--- src/rtl/pipeline_pkg.sv ---
// Shared fetch-stage types: branch counter states, next-PC select and default bubble.
// Latency: n/a (types and pure functions only).
// Backpressure: n/a.
package pipeline_pkg;

    // 2-bit saturating branch counter; the MSB is the taken prediction.
    typedef enum logic [1:0] {
        SNT = 2'b00,
        WNT = 2'b01,
        WT  = 2'b10,
        ST  = 2'b11
    } ctr_e;

    // Next-PC source, listed in decreasing priority.
    typedef enum logic [2:0] {
        NPC_RESET,
        NPC_REDIRECT,
        NPC_HOLD,
        NPC_PRED,
        NPC_SEQ
    } npc_sel_e;

    localparam logic [31:0] NOP_INST_DEFAULT = 32'h0000_0000;

    function automatic logic ctr_predicts_taken(input ctr_e c);
        return (c == WT) || (c == ST);
    endfunction

    // Saturating step towards the resolved direction.
    function automatic ctr_e ctr_next(input ctr_e c, input logic taken);
        ctr_e n;
        n = c;
        case (c)
            SNT:     n = taken ? WNT : SNT;
            WNT:     n = taken ? WT  : SNT;
            WT:      n = taken ? ST  : WNT;
            ST:      n = taken ? ST  : WT;
            default: n = c;
        endcase
        return n;
    endfunction

endpackage

--- src/rtl/if_stage_btb_if.sv ---
// Fetch-stage bundle: control from EX/ID, instruction memory port and IF/ID outputs.
// Latency: n/a (wiring only).
// Backpressure: stall holds the stage; redirect overrides stall.
interface if_stage_btb_if #(
    parameter int XLEN = 32
);
    logic            stall;
    logic            redirect_valid;
    logic [XLEN-1:0] redirect_pc;
    logic            upd_valid;
    logic [XLEN-1:0] upd_pc;
    logic [XLEN-1:0] upd_target;
    logic            upd_taken;
    logic [XLEN-1:0] imem_addr;
    logic [XLEN-1:0] imem_data;
    logic [XLEN-1:0] pc;
    logic [XLEN-1:0] id_pc;
    logic [XLEN-1:0] id_pc4;
    logic [XLEN-1:0] id_inst;
    logic            id_valid;
    logic            id_pred_taken;
    logic [XLEN-1:0] id_pred_target;

    // Fetch stage side.
    modport slave (
        input  stall, redirect_valid, redirect_pc,
        input  upd_valid, upd_pc, upd_target, upd_taken,
        input  imem_data,
        output imem_addr, pc,
        output id_pc, id_pc4, id_inst, id_valid, id_pred_taken, id_pred_target
    );

    // Rest-of-pipeline / memory side.
    modport master (
        output stall, redirect_valid, redirect_pc,
        output upd_valid, upd_pc, upd_target, upd_taken,
        output imem_data,
        input  imem_addr, pc,
        input  id_pc, id_pc4, id_inst, id_valid, id_pred_taken, id_pred_target
    );
endinterface

--- src/rtl/fetch_btb.sv ---
// Direct-mapped BTB with 2-bit counters: combinational lookup, update written at the edge.
// Latency: lookup 0 cycles; an update becomes visible to lookup one edge later (no bypass).
// Backpressure: none; updates are accepted every cycle regardless of stall/redirect.
module fetch_btb
    import pipeline_pkg::*;
#(
    parameter int XLEN        = 32,
    parameter int BTB_ENTRIES = 16
) (
    input  logic            clk,
    input  logic            rst,
    input  logic [XLEN-1:0] lookup_pc,
    output logic            pred_taken,
    output logic [XLEN-1:0] pred_target,
    input  logic            upd_valid,
    input  logic [XLEN-1:0] upd_pc,
    input  logic [XLEN-1:0] upd_target,
    input  logic            upd_taken
);
    localparam int IDX  = $clog2(BTB_ENTRIES);
    localparam int TAGW = XLEN - IDX - 2;

    logic [BTB_ENTRIES-1:0] valid_q;
    logic [TAGW-1:0]        tag_q    [BTB_ENTRIES];
    logic [XLEN-1:0]        target_q [BTB_ENTRIES];
    ctr_e                   ctr_q    [BTB_ENTRIES];

    logic [IDX-1:0]  lk_idx, upd_idx;
    logic [TAGW-1:0] lk_tag, upd_tag;
    logic            lk_hit, upd_hit;
    logic            unused_lsbs;

    // Instructions are word aligned, so the two low PC bits never select anything.
    assign unused_lsbs = ^{lookup_pc[1:0], upd_pc[1:0]};

    assign lk_idx  = lookup_pc[IDX+1:2];
    assign lk_tag  = lookup_pc[XLEN-1:IDX+2];
    assign upd_idx = upd_pc[IDX+1:2];
    assign upd_tag = upd_pc[XLEN-1:IDX+2];

    assign lk_hit      = valid_q[lk_idx] && (tag_q[lk_idx] == lk_tag);
    assign upd_hit     = valid_q[upd_idx] && (tag_q[upd_idx] == upd_tag);
    assign pred_taken  = lk_hit && ctr_predicts_taken(ctr_q[lk_idx]);
    assign pred_target = pred_taken ? target_q[lk_idx] : '0;

    // Valid bits and counters: cleared on reset, trained by resolved branches.
    always_ff @(posedge clk) begin
        if (rst) begin
            valid_q <= '0;
            for (int i = 0; i < BTB_ENTRIES; i++) begin
                ctr_q[i] <= WNT;
            end
        end else if (upd_valid) begin
            if (upd_hit) begin
                ctr_q[upd_idx] <= ctr_next(ctr_q[upd_idx], upd_taken);
            end else if (upd_taken) begin
                valid_q[upd_idx] <= 1'b1;
                ctr_q[upd_idx]   <= WT;
            end
        end
    end

    // Tag/target only change on a taken resolution; on a hit the tag rewrite is a no-op.
    always_ff @(posedge clk) begin
        if (!rst && upd_valid && upd_taken) begin
            tag_q[upd_idx]    <= upd_tag;
            target_q[upd_idx] <= upd_target;
        end
    end

endmodule

--- src/rtl/if_stage_btb.sv ---
// Instruction fetch stage: PC register, BTB-predicted next-PC mux and IF/ID register.
// Latency: instruction at pc appears in id_inst one edge later.
// Backpressure: stall holds PC and IF/ID; redirect flushes IF/ID and wins over stall.
module if_stage_btb
    import pipeline_pkg::*;
#(
    parameter int              XLEN        = 32,
    parameter int              BTB_ENTRIES = 16,
    parameter logic [XLEN-1:0] RESET_PC    = '0,
    parameter logic [XLEN-1:0] NOP_INST    = XLEN'(NOP_INST_DEFAULT)
) (
    input logic         clk,
    input logic         clrn,
    if_stage_btb_if.slave bus
);
    logic [XLEN-1:0] pc_q, pc_plus4, pc_next;
    logic            pred_taken;
    logic [XLEN-1:0] pred_target;
    npc_sel_e        npc_sel;

    logic [XLEN-1:0] id_pc_q, id_pc4_q, id_inst_q, id_pred_target_q;
    logic            id_valid_q, id_pred_taken_q;

    fetch_btb #(
        .XLEN        (XLEN),
        .BTB_ENTRIES (BTB_ENTRIES)
    ) u_btb (
        .clk         (clk),
        .rst         (clrn),
        .lookup_pc   (pc_q),
        .pred_taken  (pred_taken),
        .pred_target (pred_target),
        .upd_valid   (bus.upd_valid),
        .upd_pc      (bus.upd_pc),
        .upd_target  (bus.upd_target),
        .upd_taken   (bus.upd_taken)
    );

    assign pc_plus4 = pc_q + XLEN'(4);

    // Next-PC source by priority: reset, redirect, stall, prediction, sequential.
    always_comb begin
        npc_sel = NPC_SEQ;
        if (clrn)                    npc_sel = NPC_RESET;
        else if (bus.redirect_valid) npc_sel = NPC_REDIRECT;
        else if (bus.stall)          npc_sel = NPC_HOLD;
        else if (pred_taken)         npc_sel = NPC_PRED;
    end

    // Next-PC data mux.
    always_comb begin
        pc_next = pc_plus4;
        case (npc_sel)
            NPC_RESET:    pc_next = RESET_PC;
            NPC_REDIRECT: pc_next = bus.redirect_pc;
            NPC_HOLD:     pc_next = pc_q;
            NPC_PRED:     pc_next = pred_target;
            default:      pc_next = pc_plus4;
        endcase
    end

    // PC register.
    always_ff @(posedge clk) begin
        if (clrn) pc_q <= RESET_PC;
        else      pc_q <= pc_next;
    end

    // IF/ID register: flush on reset/redirect, hold on stall, otherwise capture the fetch.
    always_ff @(posedge clk) begin
        if (clrn || bus.redirect_valid) begin
            id_inst_q        <= NOP_INST;
            id_valid_q       <= 1'b0;
            id_pred_taken_q  <= 1'b0;
            id_pred_target_q <= '0;
            id_pc_q          <= '0;
            id_pc4_q         <= '0;
        end else if (!bus.stall) begin
            id_inst_q        <= bus.imem_data;
            id_valid_q       <= 1'b1;
            id_pred_taken_q  <= pred_taken;
            id_pred_target_q <= pred_target;
            id_pc_q          <= pc_q;
            id_pc4_q         <= pc_plus4;
        end
    end

    assign bus.pc             = pc_q;
    assign bus.imem_addr      = pc_q;
    assign bus.id_pc          = id_pc_q;
    assign bus.id_pc4         = id_pc4_q;
    assign bus.id_inst        = id_inst_q;
    assign bus.id_valid       = id_valid_q;
    assign bus.id_pred_taken  = id_pred_taken_q;
    assign bus.id_pred_target = id_pred_target_q;

endmodule

--- src/flat_wrapper.sv ---
// flat-port wrapper written by rule: the top's interface ports become plain ports
module if_stage_btb_flat import pipeline_pkg::*;
#(
    parameter int              XLEN        = 32,
    parameter int              BTB_ENTRIES = 16,
    parameter logic [XLEN-1:0] RESET_PC    = '0,
    parameter logic [XLEN-1:0] NOP_INST    = XLEN'(NOP_INST_DEFAULT)
)
  (clk, clrn, bus_stall, bus_redirect_valid, bus_redirect_pc, bus_upd_valid, bus_upd_pc, bus_upd_target, bus_upd_taken, bus_imem_data, bus_imem_addr, bus_pc, bus_id_pc, bus_id_pc4, bus_id_inst, bus_id_valid, bus_id_pred_taken, bus_id_pred_target);
  if_stage_btb_if #(.XLEN(XLEN)) bus_i ();
  input logic clk;
  input logic clrn;
  input wire logic [$bits(bus_i.stall)-1:0] bus_stall;
  input wire logic [$bits(bus_i.redirect_valid)-1:0] bus_redirect_valid;
  input wire logic [$bits(bus_i.redirect_pc)-1:0] bus_redirect_pc;
  input wire logic [$bits(bus_i.upd_valid)-1:0] bus_upd_valid;
  input wire logic [$bits(bus_i.upd_pc)-1:0] bus_upd_pc;
  input wire logic [$bits(bus_i.upd_target)-1:0] bus_upd_target;
  input wire logic [$bits(bus_i.upd_taken)-1:0] bus_upd_taken;
  input wire logic [$bits(bus_i.imem_data)-1:0] bus_imem_data;
  output wire logic [$bits(bus_i.imem_addr)-1:0] bus_imem_addr;
  output wire logic [$bits(bus_i.pc)-1:0] bus_pc;
  output wire logic [$bits(bus_i.id_pc)-1:0] bus_id_pc;
  output wire logic [$bits(bus_i.id_pc4)-1:0] bus_id_pc4;
  output wire logic [$bits(bus_i.id_inst)-1:0] bus_id_inst;
  output wire logic [$bits(bus_i.id_valid)-1:0] bus_id_valid;
  output wire logic [$bits(bus_i.id_pred_taken)-1:0] bus_id_pred_taken;
  output wire logic [$bits(bus_i.id_pred_target)-1:0] bus_id_pred_target;
  assign bus_i.stall = bus_stall;
  assign bus_i.redirect_valid = bus_redirect_valid;
  assign bus_i.redirect_pc = bus_redirect_pc;
  assign bus_i.upd_valid = bus_upd_valid;
  assign bus_i.upd_pc = bus_upd_pc;
  assign bus_i.upd_target = bus_upd_target;
  assign bus_i.upd_taken = bus_upd_taken;
  assign bus_i.imem_data = bus_imem_data;
  assign bus_imem_addr = bus_i.imem_addr;
  assign bus_pc = bus_i.pc;
  assign bus_id_pc = bus_i.id_pc;
  assign bus_id_pc4 = bus_i.id_pc4;
  assign bus_id_inst = bus_i.id_inst;
  assign bus_id_valid = bus_i.id_valid;
  assign bus_id_pred_taken = bus_i.id_pred_taken;
  assign bus_id_pred_target = bus_i.id_pred_target;
  if_stage_btb #(.XLEN(XLEN), .BTB_ENTRIES(BTB_ENTRIES), .RESET_PC(RESET_PC), .NOP_INST(NOP_INST)) u_core (.clk(clk), .clrn(clrn), .bus(bus_i));
endmodule
--- config.mk ---
export PLATFORM = asap7
export DESIGN_NAME = if_stage_btb_flat
export DESIGN_NICKNAME = d
export VERILOG_FILES = /design/src/rtl/pipeline_pkg.sv /design/src/rtl/if_stage_btb_if.sv /design/src/rtl/fetch_btb.sv /design/src/rtl/if_stage_btb.sv /design/src/flat_wrapper.sv
export SDC_FILE = /design/constraint.sdc
export NUM_CORES = 1
export LEC_CHECK = 0
export BUFFER_PORTS_ARGS = -buffer_cell BUFx2_ASAP7_75t_R
export CORE_MARGIN = 1
export CORE_UTILIZATION = 34
export CORNER = TC
export CTS_BUF_LIST = BUFx8_ASAP7_75t_R
export DETAILED_ROUTE_END_ITERATION = 10
export PLACE_DENSITY = 0.5
export SLEW_MARGIN = 10
export SYNTH_ARGS = -nofsm -noshare
export SYNTH_HDL_FRONTEND = slang
export SYNTH_SLANG_ARGS = --single-unit
--- constraint.sdc ---
# times in ps, capacitances in fF
create_clock -name clk -period 553 [get_ports clk]
set_input_delay 27.65 -clock clk [delete_from_list [all_inputs] [get_ports clk]]
set_output_delay 27.65 -clock clk [all_outputs]
set_load 3 [all_outputs]
## Yosys cells after proc, flatten, opt, wreduce, memory -nomap -nowiden

Memories as Yosys holds them, arrays and structs flattened. A register that Yosys moved wholly into a read port is not among the register bits.
Index checks and enable logic that the tools add are counted.
Widths: inputs -> output; s select.

| word-level totals | value |
|---|---|
| memories | 3 |
| logic and storage cells | 84 |
| output and inout bits | 194 |
| bits in registers | 178 |
| RAM bits | 960 |

| operators by class | value |
|---|---|
| $add $sub $neg | 1 |
| $lt $le $gt $ge | 3 |
| reduce and logical (&&, ||, !) cells | 13 |
| muxes and demuxes | 43 |
| bitwise operators | 3 |
| equal/unequal tests | 10 |

Memory list:

| name | words | width | read ports | clocked after memory_dff | write ports | line | text |
|---|---|---|---|---|---|---|---|
| u_core.u_btb.target_q | 16 | 32 | 1 | 1 | 1 | fetch_btb.sv:25 | `logic [XLEN-1:0] target_q [BTB_ENTRIES];` |
| u_core.u_btb.tag_q | 16 | 26 | 2 | 1 | 1 | fetch_btb.sv:24 | `logic [TAGW-1:0] tag_q [BTB_ENTRIES];` |
| u_core.u_btb.ctr_q | 16 | 2 | 2 | 1 | 16 | fetch_btb.sv:26 | `ctr_e ctr_q [BTB_ENTRIES];` |

Operator list:

| operator | number |
|---|---|
| $pmux 32 s4 | 1 |
| $eq 26x26->1 | 2 |
| $add 32x3->32 const B | 1 |
| $mux 32 | 1 |
| $mux 4 | 7 |
| $mux 1 | 19 |
| $or 16x16->16 | 1 |
| $mux 2 | 7 |
| $mux 3 | 4 |
| $lt 4x5->1 const B | 2 |
| $bmux 1 s4 | 2 |
| $eq 2x2->1 const B | 4 |
| $pmux 2 s4 | 1 |
| $eq 3x2->1 const B | 2 |
| $logic_and 1x1->1 | 6 |
| $demux 1 s4 | 1 |
| $ge 4x1->1 const B | 1 |
| $eq 3x1->1 const B | 1 |
| $logic_not 3->1 | 1 |
| $reduce_and 3->1 | 1 |
| $eq 2x1->1 const B | 1 |
| $logic_not 2->1 | 1 |
| $logic_or 1x1->1 | 2 |
| $reduce_or 2->1 | 1 |
| 3 further kinds | 3 |

## Longest topological paths before layout

Gate-level depths: netlist of the first run.

| depth | value |
|---|---|
| word-level depth | 12 |
| depth in mapped cells | 16 |

## Cells and area by module

From an unflattened synthesis of the first run, not the netlist that was laid out.

| unflattened totals | value |
|---|---|
| cells, all modules | 7508 |
| area total of the unflattened synthesis | 891.844 um2 |

Modules (own cells, without submodules):

| module | cells an instance | area each (um2) | instances |
|---|---|---|---|
| fetch_btb | 6590 | 779.257 | 1 |
| if_stage_btb | 918 | 112.587 | 1 |

## Least setup slack after synthesis of the first run

OpenSTA, ideal clock, no wires.

| timing path | value |
|---|---|
| path type | register -> register |
| start point | reg u_core.pc_q[5], in the netlist u_core.bus.imem_addr[5] |
| end point | reg u_core.pc_q[31], in the netlist u_core.bus.imem_addr[31] |
| setup time | 21.4 ps |
| slack | 59.6 ps |
| data required time | 531.6 ps |
| path buffers | 2 |
| arrival time | 472.0 ps |
| cell stages (with the launch flop) | 12 |
| path through | DFFHQNx1 > BUFx3 > OR5x1 > OR4x1 > OR4x1 > BUFx3 > OR5x1 > OR3x1 > OR3x1 > XNOR2x1 > OR4x1 > NAND3x1 |

| between the ends | value |
|---|---|
| longest elaborated chain between the ends | 10 |
| elaborated cells between the ends (all ways) | 15 |
| those cells by class | add/sub: 1; eq/ne: 3; mux: 8; reduce/logical: 3 |

Ends and longest elaborated chain:

| item | line | text |
|---|---|---|
| from (decl) | if_stage_btb.sv:16 | `logic [XLEN-1:0] pc_q, pc_plus4, pc_next;` |
| from (signal assigned) | if_stage_btb.sv:65 | `else pc_q <= pc_next;` |
| $bmux 1 s4 | fetch_btb.sv:41 | `assign lk_hit = valid_q[lk_idx] && (tag_q[lk_idx] == lk_tag);` |
| $mux 1 (implied by the code) | fetch_btb.sv:41 |  |
| $logic_and 1x1->1 | fetch_btb.sv:41 |  |
| $logic_and 1x1->1 | fetch_btb.sv:43 | `assign pred_taken = lk_hit && ctr_predicts_taken(ctr_q[lk_idx]);` |
| $mux 3 | if_stage_btb.sv:47 | `else if (pred_taken) npc_sel = NPC_PRED;` |
| $mux 3 | if_stage_btb.sv:46 | `else if (bus.stall) npc_sel = NPC_HOLD;` |
| $mux 3 | if_stage_btb.sv:45 | `else if (bus.redirect_valid) npc_sel = NPC_REDIRECT;` |
| $mux 3 | if_stage_btb.sv:44 | `if (clrn) npc_sel = NPC_RESET;` |
| $eq 3x2->1 (tied with other cells) | if_stage_btb.sv:53 | `case (npc_sel)` |
| $pmux 32 s4 | if_stage_btb.sv:53 |  |

Parallel ways exist; a longest one is shown, timed or not. The select of a mux whose other input is x is not followed.
A chain may end at the register's enable or synchronous reset.

==> results of run 1 <==
[sequential cells by signal, indices dropped and copies added (netlist names), named ones only]
| name | flops |
|---|---|
| u_core.u_btb.target_q | 512 |
| u_core.bus.id_pc | 30 |
| u_core.bus.id_inst | 32 |
| u_core.bus.id_valid | 1 |
| u_core.bus.id_pred_target | 32 |
| u_core.bus.imem_addr | 32 |
| u_core.bus.id_pc4 | 32 |
| u_core.u_btb.valid_q | 16 |
| u_core.u_btb.tag_q | 416 |
| u_core.bus.id_pred_taken | 1 |
| u_core.u_btb.ctr_q | 32 |
[Yosys cell counts (all sizes together), types with 4 or more instances]
cell / number / share of area
OAI21: 80 / 0.011
OR2: 64 / 0.0064
AO21: 1049 / 0.11
AO33: 5 / 0.00084
XNOR2: 42 / 0.0078
AOI21: 32 / 0.0043
AO211: 15 / 0.0040
OA22: 9 / 0.0015
AO32: 59 / 0.0079
OA33: 8 / 0.0013
AO221: 31 / 0.0052
AND5: 17 / 0.0023
AND3: 110 / 0.011
OA21: 218 / 0.026
OR3: 264 / 0.027
INV: 698 / 0.035
NOR3: 4 / 0.00074
AOI211: 23 / 0.0046
BUF: 704 / 0.060
OA211: 650 / 0.087
NAND2: 767 / 0.077
AOI221: 4 / 0.00094
OAI22: 38 / 0.0064
DFFHQN: 1140 / 0.38
NOR2: 444 / 0.045
AND4: 28 / 0.0033
AO22: 8 / 0.0012
OR5: 9 / 0.0012
AOI22: 12 / 0.0020
OR4: 54 / 0.0063
AND2: 628 / 0.063
NAND3: 16 / 0.0029
[kinds of logic after synthesis]
kind of cell	share of synthesized area
DFF	0.382
xor gates and xnor gates	0.00797
and+or+nand+nor	0.246
adders and majority gates	0.000301
AOI/OAI and AO/OA	0.270
buffers and inverters	0.0946
[area by class of cell]
class                   count  area [µm²]
clock inverters            68        3.57
fillers                 12700        1590
well taps                 563        16.4
inverters                 698        30.7
clock buffers             180        31.5
repair buffers           1089        90.5
flip-flops and latches   1140         333
multi-input cells        4695         456
[path summary, 6_finish.rpt]
kind,to,slack (ps),cells past startpoint
max,u_core.bus.imem_addr[19],-69,10
min,u_core.u_btb.target_q[14][31],15,5
max reg2reg,u_core.bus.imem_addr[19],-69,10
min reg2reg,u_core.u_btb.valid_q[6],52,1
[metrics by stage]
stage          cell area (µm²)  setup WS (ps)  TNS (ps)
6_report                   961          -68.6      -787
5_1_grt                    961          -4.95     -22.4
4_1_cts                    961           2.59         0
3_5_place_dp               889          -8.91     -82.4
2_1_floorplan              871           59.6         0
3_3_place_gp               889          -6.11     -49.2
[worst max-delay path: stages, from the launching register on]
cell      delay, ps
DFFHQNx3         80
BUFx6f           29
BUFx3            30
BUFx10           41
OA211x2         102
OR3x1            33
OA211x2          38
OA21x2           30
AO21x1           33
OA21x2           23
OR3x1            29
[layer usage]
layer,up-vias,GRT usage,wire (µm)
M2,40200,0.300,11900
M6,6,0.000111,2
M1,25300,-,-
M4,607,0.0286,2880
M7,-,0.000218,9
M3,4661,0.255,14400
M5,7,0.0272,926
[power groups by stage]
stage	Clock [mW]	Sequential (mW)	Combinational, mW
after floorplan	0	3.30	1.91
after global placement	0	3.34	2.28
after detailed placement	0	3.34	2.29
after CTS	2.08	3.27	2.39
after global routing	2.17	3.29	2.50
final	2.06	3.27	2.42
[repair_timing]
action | CTS | global route
hold endpoints to repair | 1036 | 0
setup buffers | 1 | 2
pin swaps | 0 | 1
hold buffers | 496 | 0
setup endpoints to repair | 19 | 33
resized for setup | 3 | 14
==> flow_metrics.tcl, run 1 <==
set metrics [dict create \
    status "finished, violations left" \
    violations "max-slew violations, negative setup slack" \
    synth_cells 7237 \
    drtPass1Iterations 7 \
    syn_avg_cell_area_um2 0.120 \
    required_ps 659 \
    routed_wl_um 30200 \
    die_w_um 52.6 \
    clkTransAtPathRegs_ps 15 \
    relSlewSlack -0.417 \
    grt_max_degree 122 \
    cts-buffers-inserted 148 \
    period_share 1.12 \
    setup_violations 65 \
    drtIter0Drc 1675 \
    critPathArrivalTime_ps 727 \
    ant_nets 0 \
    max-vdd-ir-drop_mv 2.44 \
    place_congestion 0.601 \
    via_per_inst 8.39 \
    dieHeight_um 52.6 \
    antenna_cells 0 \
    core_mm2 0.00255 \
    ys_seq_area_frac 0.382 \
    htree_num_levels 4 \
    area_growth_pct 10.4 \
    final_common_cell "DFFHQNx1" \
    drive_above_1_share 0.374 \
    initial_core_util 0.341 \
    async_flop_share 0 \
    vias 70800 \
    fmaxAchievable_ghz 1.61 \
    ioPinCount 328 \
    syn-cell-area_um2 871 \
    fin_nets 7906 \
    dpl.hpwl_um 19000 \
    grt_first_pass_wirelength_um 41300 \
    maxCapViolCount 0 \
    tightestPinTransition_ps 453 \
    overflow 0 \
    mostFrequentLayoutCells "1,136 x DFFHQNx1, 1,049 x AO21x1, 819 x BUFx2" \
    yosys_warnings 1 \
    critPathMaxFanout 121 \
    grt_usage 0.126 \
    endpoint_kind "flip-flop" \
    fp.dieArea_mm2 0.00277 \
    synth_flop_cell "DFFHQNx1" \
    criticalPathCategory "flip-flop to flip-flop" \
    insertion_delay_ps 116 \
    layout_setup_ws_ps -68.6 \
    clk_path_buf_depth 3 \
    power_frac_clock 0.266 \
    swShare 0.310 \
    synth_nets 7371 \
    post-route-util 0.377 \
    finalHoldViolCount 0 \
    power_switching_mw 2.40 \
    skew_ps 10.2 \
    p_per_area_mw_per_mm2 8060 \
    ys_ff_latch 1140 \
    p_int_mw 5.35 \
    dp.cells 7686 \
    io_buffers 325 \
    leakage_nw 883 \
    clock_sinks 1140 \
    grt_pass1_vias 59400 \
    hp-class "input pin to flip-flop" \
    power.total_mw 7.75 \
    row_count 187 \
    clock_tree.root_cell "BUFx8" \
    start_kind "flip-flop" \
    hold-worst-slack_ps 14.5 \
    ys_types 41 \
    hp-start "bus_upd_target[31]" \
    rsz0062_at_grt "yes" \
    comb_power_share 0.312 \
    cts_tree "done" \
    drc 0 \
    post-route-min-period_ps 622 \
    stdcell_count 8433 \
    slew_viol_final 86 \
    seqPwrFrac 0.422 \
    wl_per_cell_um 3.58 \
]
No activity file was read; power rests on OpenSTA's default activity.
==> run 2: changes to the inputs <==
- RECOVER_POWER: default -> 50
==> run 2 against run 1 <==
- the run ends with max-capacitance violations, max-slew violations, negative setup slack unresolved
- core utilization is 0.071 points lower
- clock-buffer cell count unchanged
- final area shrank 0.19%
- power about the same
- worst hold slack improved by 0.091 ps
- non-clock buffer count unchanged
- setup slack worse by 13 ps
- fmax decreased by 2.0%
- clock power about the same
- first-iteration DRC count increased by 2.7%
- die area unchanged
- register-to-register slack got worse by 13 ps
- critical path type unchanged
- largest power group unchanged
==> flow_metrics.tcl, run 2 (same netlist as run 1, synthesis figures left out) <==
set metrics [dict create \
    seqCellArea_um2 333 \
    ant_nets 0 \
    final_common_cell "DFFHQNx1" \
    io_buffers 325 \
    finalHoldViolCount 0 \
    worstPathCellList "BUFx6f > BUFx3 > BUFx10 > OA211x2 > OR3x1 > OA211x2 > OA21x2 > AO21x1 > OA21x2 > OR3x1" \
    dp.cells 7686 \
    power_switching_mw 2.40 \
    power_frac_clock 0.267 \
    critPathArrivalTime_ps 740 \
    max-vdd-ir-drop_mv 2.44 \
    largest_register_ffs 512 \
    critPathMaxFanout 121 \
    hold-worst-slack_ps 14.6 \
    post-route-util 0.376 \
    cpMaxStageDelayCell "OA211x2" \
    power.total_mw 7.75 \
    grt_first_pass_wirelength_um 41300 \
    hp-class "input pin to flip-flop" \
    mostFrequentLayoutCells "1,136 x DFFHQNx1, 1,049 x AO21x1, 857 x BUFx2" \
    grt_max_degree 122 \
    clock_tree.root_cell "BUFx8" \
    criticalPathCategory "flip-flop to flip-flop" \
    routed_wl_um 30200 \
    fmaxAchievable_ghz 1.58 \
    ioPinCount 328 \
    drive_above_1_share 0.374 \
    crit_buf_inv 3 \
    dpl.hpwl_um 19000 \
    nFillCells 12700 \
    seqPwrFrac 0.422 \
    antenna_cells 0 \
    clk_path_buf_depth 3 \
    cts_tree "done" \
    overflow 0 \
    relSlewSlack -0.554 \
    wl_m4_um 2830 \
    stdcell_count 8433 \
    rsz0062_at_grt "yes" \
    layout_setup_ws_ps -81.3 \
    vias 71000 \
    die_w_um 52.6 \
    drc 0 \
    p_per_area_mw_per_mm2 8080 \
    multi_input_comb_area_um2 456 \
    violations "max-capacitance violations, max-slew violations, negative setup slack" \
    leakage_nw 877 \
    top_layer "M7" \
    m3_length_um 14400 \
    slew_viol_final 613 \
    drtIter0Drc 1720 \
    maxCapViolCount 1 \
    place_congestion 0.601 \
    period_share 1.15 \
    clock_sinks 1140 \
    p_int_mw 5.35 \
    dieHeight_um 52.6 \
    skew_ps 10.2 \
    status "finished, violations left" \
    initial_core_util 0.341 \
    setup_violations 55 \
    post-route-cell-area_um2 960 \
    wl_per_cell_um 3.58 \
    insertion_delay_ps 115 \
    area_growth_pct 10.2 \
    grt_usage 0.126 \
    grt_pass1_vias 59400 \
    fp.dieArea_mm2 0.00277 \
    fin_nets 7906 \
    cts-buffers-inserted 148 \
    comb_power_share 0.312 \
    htree_num_levels 4 \
    core_mm2 0.00255 \
    wl_m2_um 12000 \
    placed_cell_area_um2 889 \
    swShare 0.310 \
    endpoint_kind "flip-flop" \
    drtPass1Iterations 7 \
    finalSetupTns_ps -749 \
    tightestPinTransition_ps 497 \
    regMostFlops "u_core.u_btb.target_q" \
    path_delay_family "compound AO/OA/AOI/OAI gates" \
    reg.largest.list "u_core.u_btb.target_q x512, u_core.u_btb.tag_q x416" \
    post-route-min-period_ps 634 \
    clkTransAtPathRegs_ps 15 \
    required_ps 658 \
    via_per_inst 8.42 \
    row_count 187 \
    cp_slowest_stage_delay_ps 106 \
    pre_cts_ws_ps -8.91 \
    start_kind "flip-flop" \
]
-- run 2: cell types whose count changed in the layout (fill, tap and decap cells not counted) --
cell	before	now
BUFx10	9	8
INVx1	738	739
BUFx3	167	149
BUFx6f	87	68
BUFx2	819	857
INVx3	14	13
-- run 2: worst register-to-register path, delay by kind of cell, from the launching register on --
kind / cells / stage delay (ps)
AO/OA/AOI/OAI: 5 / 379
flip-flops: 1 / 80
AND/OR/NAND/NOR: 2 / 63
buffers and inverters: 3 / 106
-- run 2: layout make-up --
cell class / instances / share of cell area
clock inverters: 68 / 0.00372
inverters: 698 / 0.0320
multi-input cells: 4695 / 0.475
flip-flops and latches: 1140 / 0.346
clock buffers: 180 / 0.0328
repair buffers: 1089 / 0.0924
well taps: 563 / 0.0171
-- run 2: layer usage --
metal | vias up | track usage
M1 | 25300 | -
M2 | 40400 | 0.300
M3 | 4671 | 0.255
M4 | 598 | 0.0286
M5 | 11 | 0.0272
M6 | 6 | 0.000111
M7 | - | 0.000218
-- run 2: repair_timing --
action / CTS / global route
cloned: 0 / 0
setup buffers: 1 / 2
endpoints found under the hold margin: 1036 / 0
hold buffers: 496 / 0
endpoints found under the setup margin: 19 / 33
pin swaps: 0 / 1
gates resized for setup: 3 / 14
-- run 2: final timing paths --
check | cells past startpoint | to | from | slack, ps
setup / recovery | 10 | u_core.bus.imem_addr[19] | flip-flop | -81
hold / removal | 5 | u_core.u_btb.target_q[14][31] | bus_upd_target[31] | 15
setup reg to reg | 10 | u_core.bus.imem_addr[19] | flip-flop | -81
hold reg to reg | 1 | u_core.u_btb.valid_q[6] | u_core.u_btb.valid_q[6] | 52
-- run 2: power by group through the flow --
stage | logic, mW | clock network (mW) | registers [mW]
final | 2.42 | 2.07 | 3.27
after global routing | 2.50 | 2.17 | 3.29
after CTS | 2.39 | 2.08 | 3.27
after detailed placement | 2.29 | 0 | 3.34
after global placement | 2.28 | 0 | 3.34
after floorplan | 1.91 | 0 | 3.30
==> run 3: changes to the inputs <==
- CELL_PAD_IN_SITES_DETAIL_PLACEMENT: default -> 0
- CELL_PAD_IN_SITES_GLOBAL_PLACEMENT: default -> 1
- CTS_BUF_LIST: BUFx8_ASAP7_75t_R -> default
- PLACE_DENSITY: 0.5 -> 0.59
==> run 3 against run 2 <==
- via count fell by 1.1%
- global-route usage grew 0.14 points
- fmax is 14% higher
- core utilization rose by 0.093 points
- clock skew up 3.1 ps
- clock-buffer cell count down 67
- final cell count is 2.1% lower
- the run ends with max-slew violations, negative setup slack unresolved
- final area grew 0.25%
- power grew 5.6%
- die area is the same
- flip-flop and latch count stayed put
==> flow_metrics.tcl, run 3 (same netlist as run 1, synthesis figures left out) <==
set metrics [dict create \
    grt_first_pass_wirelength_um 41500 \
    final_common_cell "DFFHQNx1" \
    antenna_cells 0 \
    period_share 1.01 \
    clock_sinks 1140 \
    place_congestion 0.602 \
    criticalPathCategory "flip-flop to flip-flop" \
    finalSetupTns_ps -32.5 \
    grt_max_degree 141 \
    clkTransAtPathRegs_ps 16 \
    relSlewSlack -0.245 \
    fin_nets 7767 \
    p_int_mw 5.76 \
    insertion_delay_ps 103 \
    power.total_mw 8.19 \
    clk_path_buf_depth 3 \
    violations "max-slew violations, negative setup slack" \
    overflow 0 \
    grt_pass1_vias 58800 \
    grt_usage 0.127 \
    dieHeight_um 52.6 \
    m3_length_um 15000 \
    finalHoldViolCount 0 \
    dpl.hpwl_um 19300 \
    leakage_nw 894 \
    drive_above_1_share 0.366 \
    mostFrequentLayoutCells "1,136 x DFFHQNx1, 1,049 x AO21x1, 795 x BUFx2" \
    initial_core_util 0.341 \
    placed_cell_area_um2 891 \
    clock_tree.root_cell "BUFx16f" \
    cts_tree "done" \
    rsz0062_at_grt "yes" \
    wl_m4_um 2730 \
    ant_nets 0 \
    start_kind "flip-flop" \
    endpoint_kind "flip-flop" \
    ioPinCount 328 \
    io_buffers 325 \
    row_count 187 \
    p_per_area_mw_per_mm2 8510 \
    grt_util_m3 0.264 \
    area_growth_pct 10.5 \
    htree_num_levels 3 \
    wl_per_cell_um 3.72 \
    max-vdd-ir-drop_mv 3.84 \
    critPathMaxFanout 42 \
    power_switching_mw 2.42 \
    seqPwrFrac 0.399 \
    swShare 0.296 \
    status "finished, violations left" \
    stdcell_count 8253 \
    gr-usage-m4 0.0273 \
    comb_power_share 0.295 \
    tightestPinTransition_ps 398 \
    hp-class "input pin to flip-flop" \
    setup_violations 14 \
    fp.dieArea_mm2 0.00277 \
    skew_ps 13.3 \
    critPathArrivalTime_ps 638 \
    drc 0 \
    cts-buffers-inserted 69 \
    wl_m2_um 12300 \
    drtPass1Iterations 5 \
    top_usage_layer "M2" \
    grt_use_m2 0.305 \
    vias 70200 \
    post-route-min-period_ps 556 \
    routed_wl_um 30700 \
    largest_register_ffs 512 \
    core_mm2 0.00255 \
    power_frac_clock 0.307 \
    slew_viol_final 426 \
    reg.largest.list "u_core.u_btb.target_q x512, u_core.u_btb.tag_q x416" \
    fmaxAchievable_ghz 1.80 \
    drtIter0Drc 1634 \
    dp.cells 7696 \
    regMostFlops "u_core.u_btb.target_q" \
    maxCapViolCount 0 \
    via_per_inst 8.51 \
    post-route-cell-area_um2 962 \
    required_ps 635 \
    die_w_um 52.6 \
    layout_setup_ws_ps -3.00 \
]
run 3: cell types whose count changed in the layout (fill, tap and decap cells not counted), sizes merged:
cell | previous run | this run
BUF | 1269 | 1142
INV | 766 | 713
run 3: cell type report:
class | instances | area (µm²)
fillers | 12700 | 1590
multi-input cells | 4695 | 456
flip-flops and latches | 1140 | 333
repair buffers | 1029 | 86.3
clock buffers | 113 | 38.1
inverters | 698 | 30.8
well taps | 563 | 16.4
clock inverters | 15 | 1.66
run 3: worst paths after layout:
| check | from | slack (ps) | depth (start not counted) | end |
|---|---|---|---|---|
| setup / recovery | flip-flop | -3 | 12 | u_core.bus.id_pred_target[8] |
| hold / removal | bus_upd_pc[25] | 20 | 5 | u_core.u_btb.tag_q[9][19] |
| setup reg to reg | flip-flop | -3 | 12 | u_core.bus.id_pred_target[8] |
| hold reg to reg | u_core.bus.id_pc4[11] | 53 | 1 | u_core.bus.id_pc4[11] |
run 3: repair_timing:
item                                   in CTS  in global routing
setup buffers                               1                 11
setup endpoints to repair                  10                 69
pin swaps                                   0                 12
hold buffers                              414                  0
cloned                                      0                  3
endpoints found under the hold margin    1029                  0
resized for setup                           2                 25
run 3: layer usage:
metal | share of wire | up-vias
M4 | 0.089 | 465
M2 | 0.40 | 40400
M7 | 0.00013 | -
M6 | 0 | 2
M1 | - | 25000
M3 | 0.49 | 4297
M5 | 0.023 | 2
run 3: power groups by stage:
stage / registers, mW / clock network (mW) / logic, mW
detailed placement: 3.34 / 0 / 2.29
floorplan: 3.30 / 0 / 1.91
global placement: 3.34 / 0 / 2.28
CTS: 3.27 / 2.52 / 2.37
finish: 3.26 / 2.51 / 2.41
global route: 3.28 / 2.60 / 2.50
run 3: worst max-delay path: stages (launching register included):
cell and delay [ps]:
DFFHQNx3 87, BUFx6f 39, OA211x2 64, OR3x1 42, AO33x2 49, AOI211x1 15, OA211x2 30, AND4x1 29
AND4x2 45, BUFx12f 26, BUFx3 24, BUFx16f 23, AO32x1 25
run 3: metrics by stage:
stage                     utilization  hold slack (ps)  setup slack, ps
final                           0.377             19.7            -3.00
after CTS                       0.377            0.176           0.0657
after detailed placement        0.349             52.2            -1.07
after floorplan                     -             35.8             59.6
after global placement          0.349             52.5            -6.15
after global routing            0.377             10.7            -1.11
